===== src/rtl/antilog_expander32_pkg.sv =====
// antilog_expander32_pkg: widths, state encoding and stage count shared by the antilog expander.
package antilog_expander32_pkg;
    localparam int NUM_LENGTH = 32;
    localparam int K_LENGTH = 5;
    localparam int M1_LENGTH = 8;
    localparam logic [2:0] NUM_STAGES = 3'd5;
    typedef enum logic [1:0] {IDLE, SHIFT, DONE} state_t;
endpackage


===== src/rtl/antilog_expander32.sv =====
// antilog_expander32: rebuilds (1.m1) * 2^k as a 32-bit integer with a serial 16/8/4/2/1 right shifter.
module antilog_expander32
    import antilog_expander32_pkg::*;
(
    input  logic                  clk,
    input  logic                  rst,
    input  logic                  in_valid,
    output logic                  in_ready,
    input  logic [K_LENGTH-1:0]   in_k,
    input  logic [M1_LENGTH-1:0]  in_m1,
    input  logic                  in_zero,
    output logic                  out_valid,
    input  logic                  out_ready,
    output logic [NUM_LENGTH-1:0] out_num,
    output logic                  out_exact
);
    state_t                r_state;
    logic [2:0]            r_stage;
    logic [NUM_LENGTH-1:0] r_acc;
    logic [K_LENGTH-1:0]   r_kinv;
    logic                  r_sticky;
    logic                  r_zero_q;
    logic [4:0]            w_amt;
    logic [NUM_LENGTH-1:0] w_mask;
    logic                  w_do;

    assign w_amt  = 5'd16 >> r_stage;
    assign w_do   = |(r_kinv & (5'b10000 >> r_stage));
    assign w_mask = (32'd1 << w_amt) - 32'd1;

    assign in_ready  = (r_state == IDLE) && !rst;
    assign out_valid = (r_state == DONE);
    // Outputs are gated to zero outside DONE so reset and aborted requests never show stale data.
    assign out_num   = (out_valid && !r_zero_q) ? r_acc : '0;
    assign out_exact = out_valid && (r_zero_q || !r_sticky);

    always_ff @(posedge clk) begin
        if (rst) begin
            r_state  <= IDLE;
            r_stage  <= '0;
            r_acc    <= '0;
            r_kinv   <= '0;
            r_sticky <= 1'b0;
            r_zero_q <= 1'b0;
        end else begin
            case (r_state)
                IDLE: if (in_valid) begin
                    r_acc    <= {1'b1, in_m1, {(NUM_LENGTH-M1_LENGTH-1){1'b0}}};
                    r_kinv   <= ~in_k;
                    r_sticky <= 1'b0;
                    r_zero_q <= in_zero;
                    r_stage  <= '0;
                    r_state  <= SHIFT;
                end
                SHIFT: begin
                    if (w_do) begin
                        r_acc    <= r_acc >> w_amt;
                        r_sticky <= r_sticky | (|(r_acc & w_mask));
                    end
                    r_stage <= (r_stage == NUM_STAGES - 3'd1) ? 3'd0 : r_stage + 3'd1;
                    if (r_stage == NUM_STAGES - 3'd1) r_state <= DONE;
                end
                DONE: if (out_ready) r_state <= IDLE;
                default: r_state <= IDLE;
            endcase
        end
    end
endmodule

===== config.mk =====
export PLATFORM = ihp-sg13g2
export DESIGN_NAME = antilog_expander32
export DESIGN_NICKNAME = d
export VERILOG_FILES = /design/src/rtl/antilog_expander32_pkg.sv /design/src/rtl/antilog_expander32.sv
export SDC_FILE = /design/constraint.sdc
export NUM_CORES = 1
export LEC_CHECK = 0
export ABC_AREA = 1
export BUFFER_PORTS_ARGS = -buffer_cell sg13g2_buf_2
export CAP_MARGIN = 20
export CORE_MARGIN = 18
export CORE_UTILIZATION = 60
export DETAILED_ROUTE_END_ITERATION = 16
export HOLD_SLACK_MARGIN = 0.03
export PLACE_DENSITY = 0.91
export SYNTH_ARGS = -nofsm -noshare
export SYNTH_HDL_FRONTEND = slang
export SYNTH_SLANG_ARGS = --single-unit

===== constraint.sdc =====
create_clock -name clk -period 1.5 [get_ports clk]
set_input_delay 0.075 -clock clk [delete_from_list [all_inputs] [get_ports clk]]
set_output_delay 0.075 -clock clk [all_outputs]
set_load 0.01 [all_outputs]

Word level (Yosys, flattened, before mapping) --
Index checks and enable logic that the tools add are counted.
Word-level totals: bits in registers 44, bits of input ports 18, output and inout port bits 35, logic and storage cells 51
Operators by class: add/subtract/negate cells 2, equality and inequality tests 7, shift-type cells 3, mux-type cells 14, bitwise operators 4, reduce and logical (&&, ||, !) cells 15
Operators with widths (number):
- $mux 32 | 3
- $pmux 32 s2 | 1
- $and 32x32->32 | 1
- $reduce_or 32->1 | 1
- $shl 1x5->32 const A | 1
- $shr 32x5->32 | 1
- $sub 32x1->32 const B | 1
- $mux 2 | 3
- $mux 3 | 2
- $ne 2x2->1 const B | 3
- $pmux 2 s3 | 1
- $pmux 3 s2 | 1
- $reduce_and 3->1 | 2
- $and 5x5->5 | 1
- $not 5->5 | 1
- $reduce_or 5->1 | 1
- $shr 5x3->5 const A | 1
- $reduce_and 2->1 | 2
- $add 3x1->3 const B | 1
- $eq 3x3->1 const B | 1
- $logic_and 1x1->1 | 3
- $logic_not 1->1 | 3
- $eq 2x1->1 const B | 1
- $eq 2x2->1 const B | 1
- 7 further kinds | 8

Longest topological paths before layout --
Gate-level depths: netlist of run 1.
depth after elaboration 8, gate-level depth with buffers 13, gate-level depth less buffers 11

Worst setup path before layout of run 1 --
OpenSTA, ideal clock, no wires.
path kind flip-flop to flip-flop, start point reg r_stage[1], end point reg r_acc[3], setup time 0.124 ns, arrival time 1.084 ns, data required time 1.376 ns, path slack 0.292 ns, cell stages (with the launch flop) 13, buffers on the path 4, clock period less this slack 1.208 ns, cell sequence dfrbpq_1 -> buf_8 -> nor3_2 -> buf_4 -> inv_4 -> o21ai_1 -> nor2_1 -> nand2b_1 -> nand2b_1 -> buf_2 -> buf_4 -> a21oi_1 -> a21oi_1
Between the ends: word-level cells in the longest chain between the ends 5, elaborated cells between the ends (all ways) 8, classes of those cells 1 x eq/ne; 2 x shift; 2 x mux; 1 x bitwise; 2 x reduce/logical
RTL lines:
- from (decl) | line antilog_expander32.sv:18 | logic [2:0] r_stage;
- from (signal assigned) | line antilog_expander32.sv:60 | r_stage <= (r_stage == NUM_STAGES - 3'd1) ? 3'd0 : r_stage + 3'd1;
- $shr 5x3->5 * | line antilog_expander32.sv:27, antilog_expander32.sv:28
- branches (longest 4 deep; another with $shr 32x5->32)
- to (signal assigned) | line antilog_expander32.sv:48 | r_acc <= {1'b1, in_m1, {(NUM_LENGTH-M1_LENGTH-1){1'b0}}};
- to (signal assigned) | line antilog_expander32.sv:57 | r_acc <= r_acc >> w_amt;
- to (decl) | line antilog_expander32.sv:19 | logic [NUM_LENGTH-1:0] r_acc;
Mark *: on every way between the ends. The select of a mux whose other input is x is not followed. A chain may end at the register's enable or synchronous reset.

Final worst setup path of run 1 --
start point reg r_stage[0], end point reg r_acc[0]
Same word-level chain as after synthesis.

==> impl_metrics.json, run 1 <==
{
  "path_buf_inv": 2,
  "fin_nets": 808,
  "buffer_ports.inserted": 52,
  "power.ir.vdd_worst_uv": 5640,
  "synth.yosys.seq_area_share_pct": 30.1,
  "fill_cells": 598,
  "critical_path_depth": 9,
  "setup_ws_ns": -0.00690,
  "cts_max_level": 3,
  "critPathMaxFanout": 7,
  "dpl.hpwl_mm": 15.4,
  "startpoint_kind_of_the_worst_setup_timing_path": "flop",
  "r2r-start": "r_stage[0]$_SDFFE_PP0P_",
  "failed_checks": "setup timing",
  "nWellTaps": 0,
  "design.die.area_sq_mm": 0.0211,
  "fmax_mhz": 664,
  "syn-mean-instance-area_sq_um": 11.3,
  "maxSlewViolCount": 0,
  "run_status": "finished, violations left",
  "globalRoutemetal2Util_pct": 30.5,
  "period_minus_slack_ns": 1.51,
  "first_global_vias": 4668,
  "setup.worst_path.start": "r_stage[0]$_SDFFE_PP0P_",
  "grt_max_degree": 9,
  "setup.worst_path.class": "reg -> reg",
  "max_slew.worst_pin.slew_ns": 0.291,
  "endpoint_kind": "flop",
  "ys_seq_elements": 44,
  "grt_overflow_total": 0,
  "power.internal_mw": 2.14,
  "swShare_pct": 25.6,
  "vias": 5156,
  "rsz0062_at_grt": "yes",
  "clk-insertion-delay-late_ns": 0.23,
  "floorplan.io_pins": 53,
  "metal3_track_demand_over_resource_in_global_routing_pct": 17.9,
  "p_total_mw": 2.87,
  "clock_tree.root_cell": "buf_4",
  "p_seq_share_pct": 60.7,
  "numCtsBuffers": 9,
  "ys_top_cells_by_area": "dfrbpq_1 30%, nand3_1 19%, nand2_1 11%",
  "gp_congestion": 0.717,
  "fin_hold_ws_ns": 0.0570,
  "drv_cap": 0,
  "share_comb_of_total_power_pct": 21.4,
  "syn-instance-count": 632,
  "synthToLayoutAreaGrowth_pct": 18.6,
  "rr_worst_depth": 9,
  "worstPathArrival_ns": 1.61,
  "yosysTopAreaCellShare_pct": 30.1,
  "net-switching-power_uw": 736,
  "die-height_microns": 145,
  "postRouteAntennaNets": 0,
  "grt_first_pass_wirelength_mm": 29.2,
  "drt-total-wl_mm": 19.3,
  "synth_warnings": 1,
  "post-route-period-util_pct": 100,
  "layout-drive-gt1-share_pct": 14.1,
  "timing.critical_path.slowest_cell_delay_ns": 0.23,
  "dieWidth_microns": 145,
  "cp_data_required_time_ns": 1.60,
  "min-delay-path-class": "in -> reg",
  "pwr-share-clk_pct": 17.9,
  "detail_route.iter0.violations": 613,
  "hold_path_depth": 3,
  "syn_area_sq_mm": 0.00716,
  "layout_commonest_cell": "nand3_1",
  "grt_busiest_layer": "Metal2",
  "max-slew-margin-rel_pct": 88.4,
  "grtUsageTotal_pct": 11.9,
  "setup_tns_ns": -0.00690,
  "wire_per_inst_microns": 24.3,
  "holdCritStartpoint": "in_m1[4]",
  "synth_area_leader_cell": "dfrbpq_1",
  "detailedRoute.firstPassIterationCount": 5,
  "power-per-cell-area_mw_per_mm2": 338,
  "vias_per_cell": 6.51,
  "critical_path.most_common_cell": "nand3_1",
  "globalRoutemetal4Util_pct": 0.894,
  "path_clk_slew_ns": 0.05,
  "setup_failing_eps_final": 1,
  "fanout_violations": 0,
  "cpLargestDelayFamily": "simple AND/OR/NAND/NOR gates",
  "diodes": 0,
  "numClockSinks": 44,
  "start_util_pct": 62.1,
  "mostFrequentLayoutCells": "147 x nand3_1, 112 x nand2_1, 68 x nor2_1, 68 x buf_1, 65 x buf_2",
  "clock_tree_from_tritoncts": "done",
  "cp_cell_sequence": "nand2_2 > nor2_2 > buf_2 > buf_2 > nand3_1 > nand3_1 > nand3_1 > nand3_1 > a21oi_1",
  "final_standard_cell_utilization_of_the_core_pct": 73.6,
  "drcViolationCount": 0,
  "hold_viol_final": 0,
  "clock-skew-final_ns": 0.00911,
  "rows": 28,
  "cts-root-to-sink-buffers": 2,
  "core_region_area_sq_mm": 0.0115,
  "timing.critical_path.slowest_stage_cell": "dfrbpq_2",
  "yosys.cell_types.count": 23,
  "antenna_violations_before_repair": 0,
  "p_leak_nw": 226
}
power groups by stage:
stage / Sequential (mW) / Clock (mW) / Combinational (mW)
2_1_floorplan: 1.74 / 0 / 0.430
3_3_place_gp: 1.76 / 0 / 0.537
3_5_place_dp: 1.76 / 0 / 0.556
4_1_cts: 1.74 / 0.519 / 0.565
5_1_grt: 1.75 / 0.574 / 0.677
6_report: 1.74 / 0.514 / 0.615
worst min-delay path, delay by kind of cell:
family          cells  cell delay, ns
compound gates      2            0.13
buf+inv             1            0.06
routing by layer:
layer / routed length, microns / vias up / share of wire [%]
Metal3: 8010 / 433 / 42
Metal2: 8460 / 2280 / 44
Metal1: - / 2427 / -
Metal5: 147 / - / 0.76
Metal4: 2650 / 16 / 14
logic make-up (layout without fill, tap and decap cells):
kind of cell	after synthesis	in the layout	share of synthesized area, %
compound gates	106	106	13.5
buf+inv	97	214	11.3
flops	44	44	30.1
other cells	1	44	0.101
simple gates	384	384	45.0
metrics by stage:
step	cell area (sq um)	setup slack (ns)	instances
2_1_floorplan	7480	0.292	675
3_3_place_gp	8060	0.0812	761
3_5_place_dp	8060	0.0277	761
4_1_cts	8280	0.00940	778
5_1_grt	8490	-0.0885	792
6_report	8490	-0.00690	792
cells in the mapped netlist:
| cell | number |
|---|---|
| nand3_1 | 147 |
| nand2_1 | 113 |
| nor2_1 | 68 |
| a21oi_1 | 64 |
| inv_1 | 46 |
| dfrbpq_1 | 44 |
| o21ai_1 | 40 |
| buf_1 | 19 |
| nand4_1 | 16 |
| nor2b_1 | 12 |
| buf_2 | 11 |
| buf_4 | 7 |
| nand2b_1 | 7 |
| nor2_2 | 7 |
| nor3_1 | 7 |
| buf_8 | 6 |
| inv_4 | 6 |
| nand2_2 | 3 |
| nor3_2 | 3 |
| a22oi_1 | 2 |
| inv_2 | 2 |
| and2_1 | 1 |
| tiehi | 1 |
flip-flops by register name, indices dropped and copies added (netlist names):
register  flops
r_stage       3
r_sticky      1
r_kinv        5
r_acc        32
r_zero_q      1
r_state       2
worst paths after layout:
kind / slack [ns] / end
setup reg to reg: -0.007 / r_acc[0]$_SDFFE_PP0P_
hold / removal: 0.06 / r_acc[27]$_SDFFE_PP0P_
hold reg to reg: 0.31 / r_kinv[2]$_SDFFE_PP0P_
setup / recovery: -0.007 / r_acc[0]$_SDFFE_PP0P_
layout make-up:
class                      instances  area (sq um)  share of cell area, %
tie                               44           319                   3.76
clock inverter                     4          21.8                  0.256
clock buffer                       9           131                   1.54
multi-input combinational        490          4220                   49.6
sequential                        44          2160                   25.4
timing repair buffer             147          1310                   15.5
inverter                          54           330                   3.89
what timing repair did:
item | 4_1_cts | 5_1_grt
hold endpoints to repair | 5 | 1
gates resized for setup | 0 | 23
hold buffers | 4 | 1
endpoints found under the setup margin | 0 | 33
setup buffers | 0 | 13
No activity file was read; power rests on OpenSTA's default activity.
==> run 2, diff against run 1 <==
--- a/config.mk
+++ b/config.mk
@@ -9,10 +9,10 @@
 export BUFFER_PORTS_ARGS = -buffer_cell sg13g2_buf_2
 export CAP_MARGIN = 20
 export CORE_MARGIN = 18
-export CORE_UTILIZATION = 60
+export CORE_UTILIZATION = 43
 export DETAILED_ROUTE_END_ITERATION = 16
 export HOLD_SLACK_MARGIN = 0.03
-export PLACE_DENSITY = 0.91
+export PLACE_DENSITY = 0.71
 export SYNTH_ARGS = -nofsm -noshare
 export SYNTH_HDL_FRONTEND = slang
 export SYNTH_SLANG_ARGS = --single-unit
==> run 2 against run 1 <==
The run now ends clean; via count is 6.1% lower; highest routed layer unchanged; combinational power is 3.4% lower; sequential cell count stayed put; worst hold slack worse by 0.0032 ns; critical path type unchanged; fmax is 4.4% higher; final cell count is 0.25% higher.
==> impl_metrics.json, run 2 (same netlist as run 1, synthesis figures left out) <==
{
  "run_status": "finished, final reports clean",
  "drt-total-wl_mm": 18.9,
  "rows": 33,
  "dieWidth_microns": 165,
  "fin_hold_ws_ns": 0.0539,
  "fill_cells": 1017,
  "grtUsageTotal_pct": 9.54,
  "fin_nets": 810,
  "path_clk_slew_ns": 0.05,
  "startpoint_kind_of_the_worst_setup_timing_path": "flop",
  "r2r-start": "r_stage[2]$_SDFFE_PP0P_",
  "pwr-share-clk_pct": 17.8,
  "buffer_ports.inserted": 52,
  "holdCritStartpoint": "in_m1[6]",
  "wire_per_inst_microns": 23.8,
  "drv_cap": 0,
  "mostFrequentLayoutCells": "147 x nand3_1, 113 x nand2_1, 69 x buf_2, 69 x buf_1, 67 x nor2_1",
  "drcViolationCount": 0,
  "numClockSinks": 44,
  "power.ir.vdd_worst_uv": 7490,
  "metal3RoutedLength_mm": 8.40,
  "final_standard_cell_utilization_of_the_core_pct": 52.8,
  "net-switching-power_uw": 713,
  "cp_cell_sequence": "buf_1 > nor3_2 > buf_1 > nor2_2 > inv_1 > a21oi_1 > nor2_1 > nand2_1 > nand2_1 > nor2_1 > nor2_1",
  "clock_tree.root_cell": "buf_4",
  "grt_max_degree": 9,
  "largestRegisters": "r_acc (32), r_kinv (5), r_stage (3)",
  "reg2reg_to": "r_acc[5]$_SDFFE_PP0P_",
  "cpLargestDelayFamily": "simple AND/OR/NAND/NOR gates",
  "setup.worst_path.class": "reg -> reg",
  "largest_reg_flops": 32,
  "layout-drive-gt1-share_pct": 14.0,
  "critical_path.most_common_cell": "nor2_1",
  "nWellTaps": 0,
  "endpoint_kind": "flop",
  "period_minus_slack_ns": 1.44,
  "cts_max_level": 3,
  "detailedRoute.firstPassIterationCount": 4,
  "post-route-period-util_pct": 96.3,
  "clock-skew-final_ns": 0.0110,
  "clk-insertion-delay-late_ns": 0.23,
  "design.die.area_sq_mm": 0.0272,
  "dpl.hpwl_mm": 15.7,
  "worstPathArrival_ns": 1.55,
  "clock_tree_from_tritoncts": "done",
  "gp_congestion": 0.525,
  "detail_route.iter0.violations": 344,
  "grt_overflow_total": 0,
  "pre_cts_ws_ns": -0.00863,
  "postRouteAntennaNets": 0,
  "share_comb_of_total_power_pct": 20.9,
  "power.internal_mw": 2.13,
  "maxSlewViolCount": 0,
  "setup_failing_eps_final": 0,
  "fanout_violations": 0,
  "critPathMaxFanout": 8,
  "synthToLayoutAreaGrowth_pct": 18.4,
  "hold_path_depth": 3,
  "min_to": "r_acc[29]$_SDFFE_PP0P_",
  "p_leak_nw": 495,
  "numCtsBuffers": 9,
  "power-per-cell-area_mw_per_mm2": 335,
  "rr_worst_depth": 11,
  "diodes": 0,
  "cts-root-to-sink-buffers": 2,
  "swShare_pct": 25.1,
  "min-delay-path-class": "in -> reg",
  "p_seq_share_pct": 61.3,
  "first_global_vias": 4735,
  "rsz0062_at_grt": "yes",
  "max-slew-margin-rel_pct": 88.0,
  "timing.critical_path.slowest_cell_delay_ns": 0.24,
  "core_region_area_sq_mm": 0.0160,
  "vias": 4839,
  "timing.critical_path.slowest_stage_cell": "buf_1",
  "grt_first_pass_wirelength_mm": 29.6,
  "setup_ws_ns": 0.0562,
  "cp_data_required_time_ns": 1.60,
  "length_of_routed_wiring_on_metal2_mm": 9.04,
  "antenna_violations_before_repair": 0,
  "path_buf_inv": 3,
  "floorplan.io_pins": 53,
  "start_util_pct": 44.6,
  "final-instance-count-excl-fill": 794,
  "vias_per_cell": 6.09,
  "die-height_microns": 165,
  "metal4RoutedLength_mm": 1.44,
  "p_total_mw": 2.84,
  "setup.reg_to_reg.worst_slack_ns": 0.06,
  "setup.worst_path.start": "r_stage[2]$_SDFFE_PP0P_",
  "max_slew.worst_pin.slew_ns": 0.301,
  "dp_cells": 765,
  "hold_viol_final": 0,
  "layout_commonest_cell": "nand3_1",
  "reg_with_most_ffs": "r_acc",
  "fmax_mhz": 693
}
-- run 2: through the flow --
step / setup TNS, ns / area (sq um)
final: 0 / 8480
after global routing: -0.188 / 8480
after detailed placement: -0.0186 / 8110
after global placement: 0 / 8110
after floorplan: 0 / 7480
after CTS: 0 / 8370
-- run 2: tightest hold or removal path, delay by kind of cell --
kind	cells	cell delay [ns]
buffers and inverters	1	0.06
AOI/OAI and AO/OA	2	0.12
-- run 2: power groups by stage --
stage	Combinational, mW	Clock [mW]	Sequential (mW)
after floorplan	0.430	0	1.74
after global placement	0.550	0	1.76
after detailed placement	0.559	0	1.76
after CTS	0.569	0.526	1.74
after global routing	0.662	0.571	1.75
final	0.594	0.506	1.74
-- run 2: worst max-delay path by stage --
stage | to | cells past startpoint
2_1_floorplan | r_acc[3]$_SDFFE_PP0P_ | 12
3_3_place_gp | r_acc[5]$_SDFFE_PP0P_ | 12
3_5_place_dp | r_acc[11]$_SDFFE_PP0P_ | 10
4_1_cts | r_acc[5]$_SDFFE_PP0P_ | 11
5_1_grt | r_acc[24]$_SDFFE_PP0P_ | 11
6_report | r_acc[5]$_SDFFE_PP0P_ | 11
-- run 2: area by class of cell --
| cell class | count | area, sq um | area share [%] |
|---|---|---|---|
| multi-input cells | 490 | 4200 | 49.6 |
| flip-flops and latches | 44 | 2160 | 25.5 |
| repair buffers | 149 | 1310 | 15.5 |
| inverters | 54 | 330 | 3.89 |
| tie cells | 44 | 319 | 3.77 |
| clock buffers | 9 | 131 | 1.54 |
| clock inverters | 4 | 21.8 | 0.257 |
-- run 2: routing by layer --
metal / up-vias / share of wire [%] / GRT usage, %
Metal5: - / 0.23 / 0
Metal4: 7 / 7.6 / 0.859
Metal3: 240 / 44 / 15.4
Metal2: 2160 / 48 / 22.8
Metal1: 2432 / - / -
-- run 2: repair_timing --
item	4_1_cts	5_1_grt
endpoints found under the hold margin	5	0
resized for setup	0	19
pin swaps	1	6
setup endpoints to repair	6	33
setup buffers	3	8
hold buffers	5	0
cloned	0	0
==> run 3, diff against run 2 <==
--- a/config.mk
+++ b/config.mk
@@ -11,8 +11,10 @@
 export CORE_MARGIN = 18
 export CORE_UTILIZATION = 43
 export DETAILED_ROUTE_END_ITERATION = 16
+export GPL_TIMING_DRIVEN = 1
 export HOLD_SLACK_MARGIN = 0.03
 export PLACE_DENSITY = 0.71
+export RECOVER_POWER = 50
 export SYNTH_ARGS = -nofsm -noshare
 export SYNTH_HDL_FRONTEND = slang
 export SYNTH_SLANG_ARGS = --single-unit
==> run 3 against run 2 <==
Sequential cell count did not move; via count grew 0.52%; global-route usage did not move; sequential power barely moved; die area unchanged; register-to-register slack is essentially flat; critical endpoint is now r_acc[3]$_SDFFE_PP0P_.
==> impl_metrics.json, run 3 (same netlist as run 1, synthesis figures left out) <==
{
  "run_status": "finished, final reports clean",
  "timing.critical_path.slowest_stage_cell": "buf_1",
  "fin_nets": 810,
  "hold_path_depth": 3,
  "hold_viol_final": 0,
  "first_global_vias": 4735,
  "fill_cells": 1020,
  "reg_with_most_ffs": "r_acc",
  "antenna_violations_before_repair": 0,
  "gp_congestion": 0.525,
  "path_buf_inv": 3,
  "die-height_microns": 165,
  "setup.reg_to_reg.worst_slack_ns": 0.05,
  "startpoint_kind_of_the_worst_setup_timing_path": "flop",
  "design_area_sq_mm": 0.00847,
  "design.die.area_sq_mm": 0.0272,
  "cts_max_level": 3,
  "numCtsBuffers": 9,
  "start_util_pct": 44.6,
  "setup_failing_eps_final": 0,
  "swShare_pct": 25.0,
  "share_comb_of_total_power_pct": 20.9,
  "critPathMaxFanout": 8,
  "p_seq_share_pct": 61.4,
  "setup.worst_path.class": "reg -> reg",
  "largest_reg_flops": 32,
  "fmax_mhz": 689,
  "min-delay-path-class": "in -> reg",
  "grt_max_degree": 9,
  "holdCritStartpoint": "in_m1[6]",
  "largestRegisters": "r_acc (32), r_kinv (5), r_stage (3)",
  "clock-skew-final_ns": 0.0105,
  "pre_cts_ws_ns": -0.00863,
  "critical_path.most_common_cell": "buf_1",
  "post-route-period-util_pct": 96.8,
  "clock_tree.root_cell": "buf_4",
  "r2r-start": "r_stage[2]$_SDFFE_PP0P_",
  "core_region_area_sq_mm": 0.0160,
  "p_leak_nw": 495,
  "path_clk_slew_ns": 0.05,
  "diodes": 0,
  "setup_ws_ns": 0.0477,
  "grt_overflow_total": 0,
  "max-slew-margin-rel_pct": 88.0,
  "dpl.hpwl_mm": 15.7,
  "cp_data_required_time_ns": 1.60,
  "drv_cap": 0,
  "detailedRoute.firstPassIterationCount": 5,
  "timing.critical_path.slowest_cell_delay_ns": 0.24,
  "fanout_violations": 0,
  "rows": 33,
  "final-instance-count-excl-fill": 794,
  "dieWidth_microns": 165,
  "endpoint_kind": "flop",
  "cp_cell_sequence": "buf_1 > nor3_2 > buf_1 > buf_1 > nand3_1 > nand3_1 > a21oi_1",
  "mostFrequentLayoutCells": "147 x nand3_1, 113 x nand2_1, 74 x buf_1",
  "dp_cells": 765,
  "synthToLayoutAreaGrowth_pct": 18.2,
  "power-per-cell-area_mw_per_mm2": 335,
  "drt-total-wl_mm": 18.9,
  "power.ir.vdd_worst_uv": 7480,
  "grt_first_pass_wirelength_mm": 29.6,
  "max_slew.worst_pin.slew_ns": 0.300,
  "buffer_ports.inserted": 52,
  "rsz0062_at_grt": "yes",
  "cpLargestDelayFamily": "buffers and inverters",
  "postRouteAntennaNets": 0,
  "detail_route.iter0.violations": 379,
  "numClockSinks": 44,
  "worstPathArrival_ns": 1.56,
  "vias_per_cell": 6.13,
  "layout_commonest_cell": "nand3_1",
  "placed_area_sq_mm": 0.00811,
  "nWellTaps": 0,
  "vias": 4864,
  "pwr-share-clk_pct": 17.7,
  "period_minus_slack_ns": 1.45,
  "layout-drive-gt1-share_pct": 13.2,
  "drcViolationCount": 0,
  "floorplan.io_pins": 53,
  "power.internal_mw": 2.13,
  "maxSlewViolCount": 0,
  "rr_worst_depth": 7,
  "min_to": "r_acc[29]$_SDFFE_PP0P_",
  "wire_per_inst_microns": 23.7,
  "net-switching-power_uw": 710,
  "clk-insertion-delay-late_ns": 0.23,
  "grtUsageTotal_pct": 9.54,
  "reg2reg_to": "r_acc[3]$_SDFFE_PP0P_",
  "cts-root-to-sink-buffers": 2,
  "clock_tree_from_tritoncts": "done"
}
==> run 3: layer usage <==
layer / track usage [%] / wire (microns) / vias up
Metal2: 22.8 / 8910 / 2167
Metal1: - / - / 2431
Metal4: 0.859 / 1540 / 6
Metal3: 15.4 / 8370 / 260
Metal5: 0 / 33 / -
==> run 3: what timing repair did <==
action	CTS	global route
gates resized for setup	0	19
pin swaps	1	6
hold buffers	5	0
hold endpoints to repair	5	0
endpoints found under the setup margin	6	33
setup buffers	3	8
==> run 3: layout make-up <==
class | instances | area [sq um] | area share (%)
clock inverter | 4 | 21.8 | 0.257
inverter | 54 | 330 | 3.90
multi-input combinational | 490 | 4200 | 49.6
clock buffer | 9 | 131 | 1.54
timing repair buffer | 149 | 1300 | 15.4
sequential | 44 | 2160 | 25.5
tie | 44 | 319 | 3.77
==> run 3: stage by stage <==
stage / hold WS (ns) / total power [mW] / utilization (%) / setup TNS [ns]
3_3_place_gp: 0.240 / 2.31 / 50.5 / 0
3_5_place_dp: 0.244 / 2.32 / 50.5 / -0.0186
5_1_grt: 0.0332 / 2.98 / 52.8 / -0.190
2_1_floorplan: 0.198 / 2.17 / - / 0
4_1_cts: 0.0403 / 2.84 / 52.1 / 0
6_report: 0.0546 / 2.84 / 52.8 / 0
==> run 3: power by group through the flow <==
stage / logic, mW / clock network [mW] / registers [mW]
after global placement: 0.550 / 0 / 1.76
after global routing: 0.661 / 0.571 / 1.75
after detailed placement: 0.559 / 0 / 1.76
after floorplan: 0.430 / 0 / 1.74
final: 0.592 / 0.503 / 1.74
after CTS: 0.569 / 0.526 / 1.74
==> run 3: worst max path at each step <==
stage | from | end | slack [ns] | cells past startpoint
floorplan | r_stage[1]$_SDFFE_PP0P_ | r_acc[3]$_SDFFE_PP0P_ | 0.29 | 12
global placement | r_stage[0]$_SDFFE_PP0P_ | r_acc[5]$_SDFFE_PP0P_ | 0.04 | 12
detailed placement | r_stage[1]$_SDFFE_PP0P_ | r_acc[11]$_SDFFE_PP0P_ | -0.009 | 10
CTS | r_stage[1]$_SDFFE_PP0P_ | r_acc[5]$_SDFFE_PP0P_ | 0.02 | 11
global route | r_stage[2]$_SDFFE_PP0P_ | r_acc[24]$_SDFFE_PP0P_ | -0.04 | 11
finish | r_stage[2]$_SDFFE_PP0P_ | r_acc[3]$_SDFFE_PP0P_ | 0.05 | 7
==> run 3: tightest hold or removal path, cell delays in order <==
cell     delay (ns)
buf_2          0.06
a21oi_1        0.06
a21oi_1        0.06
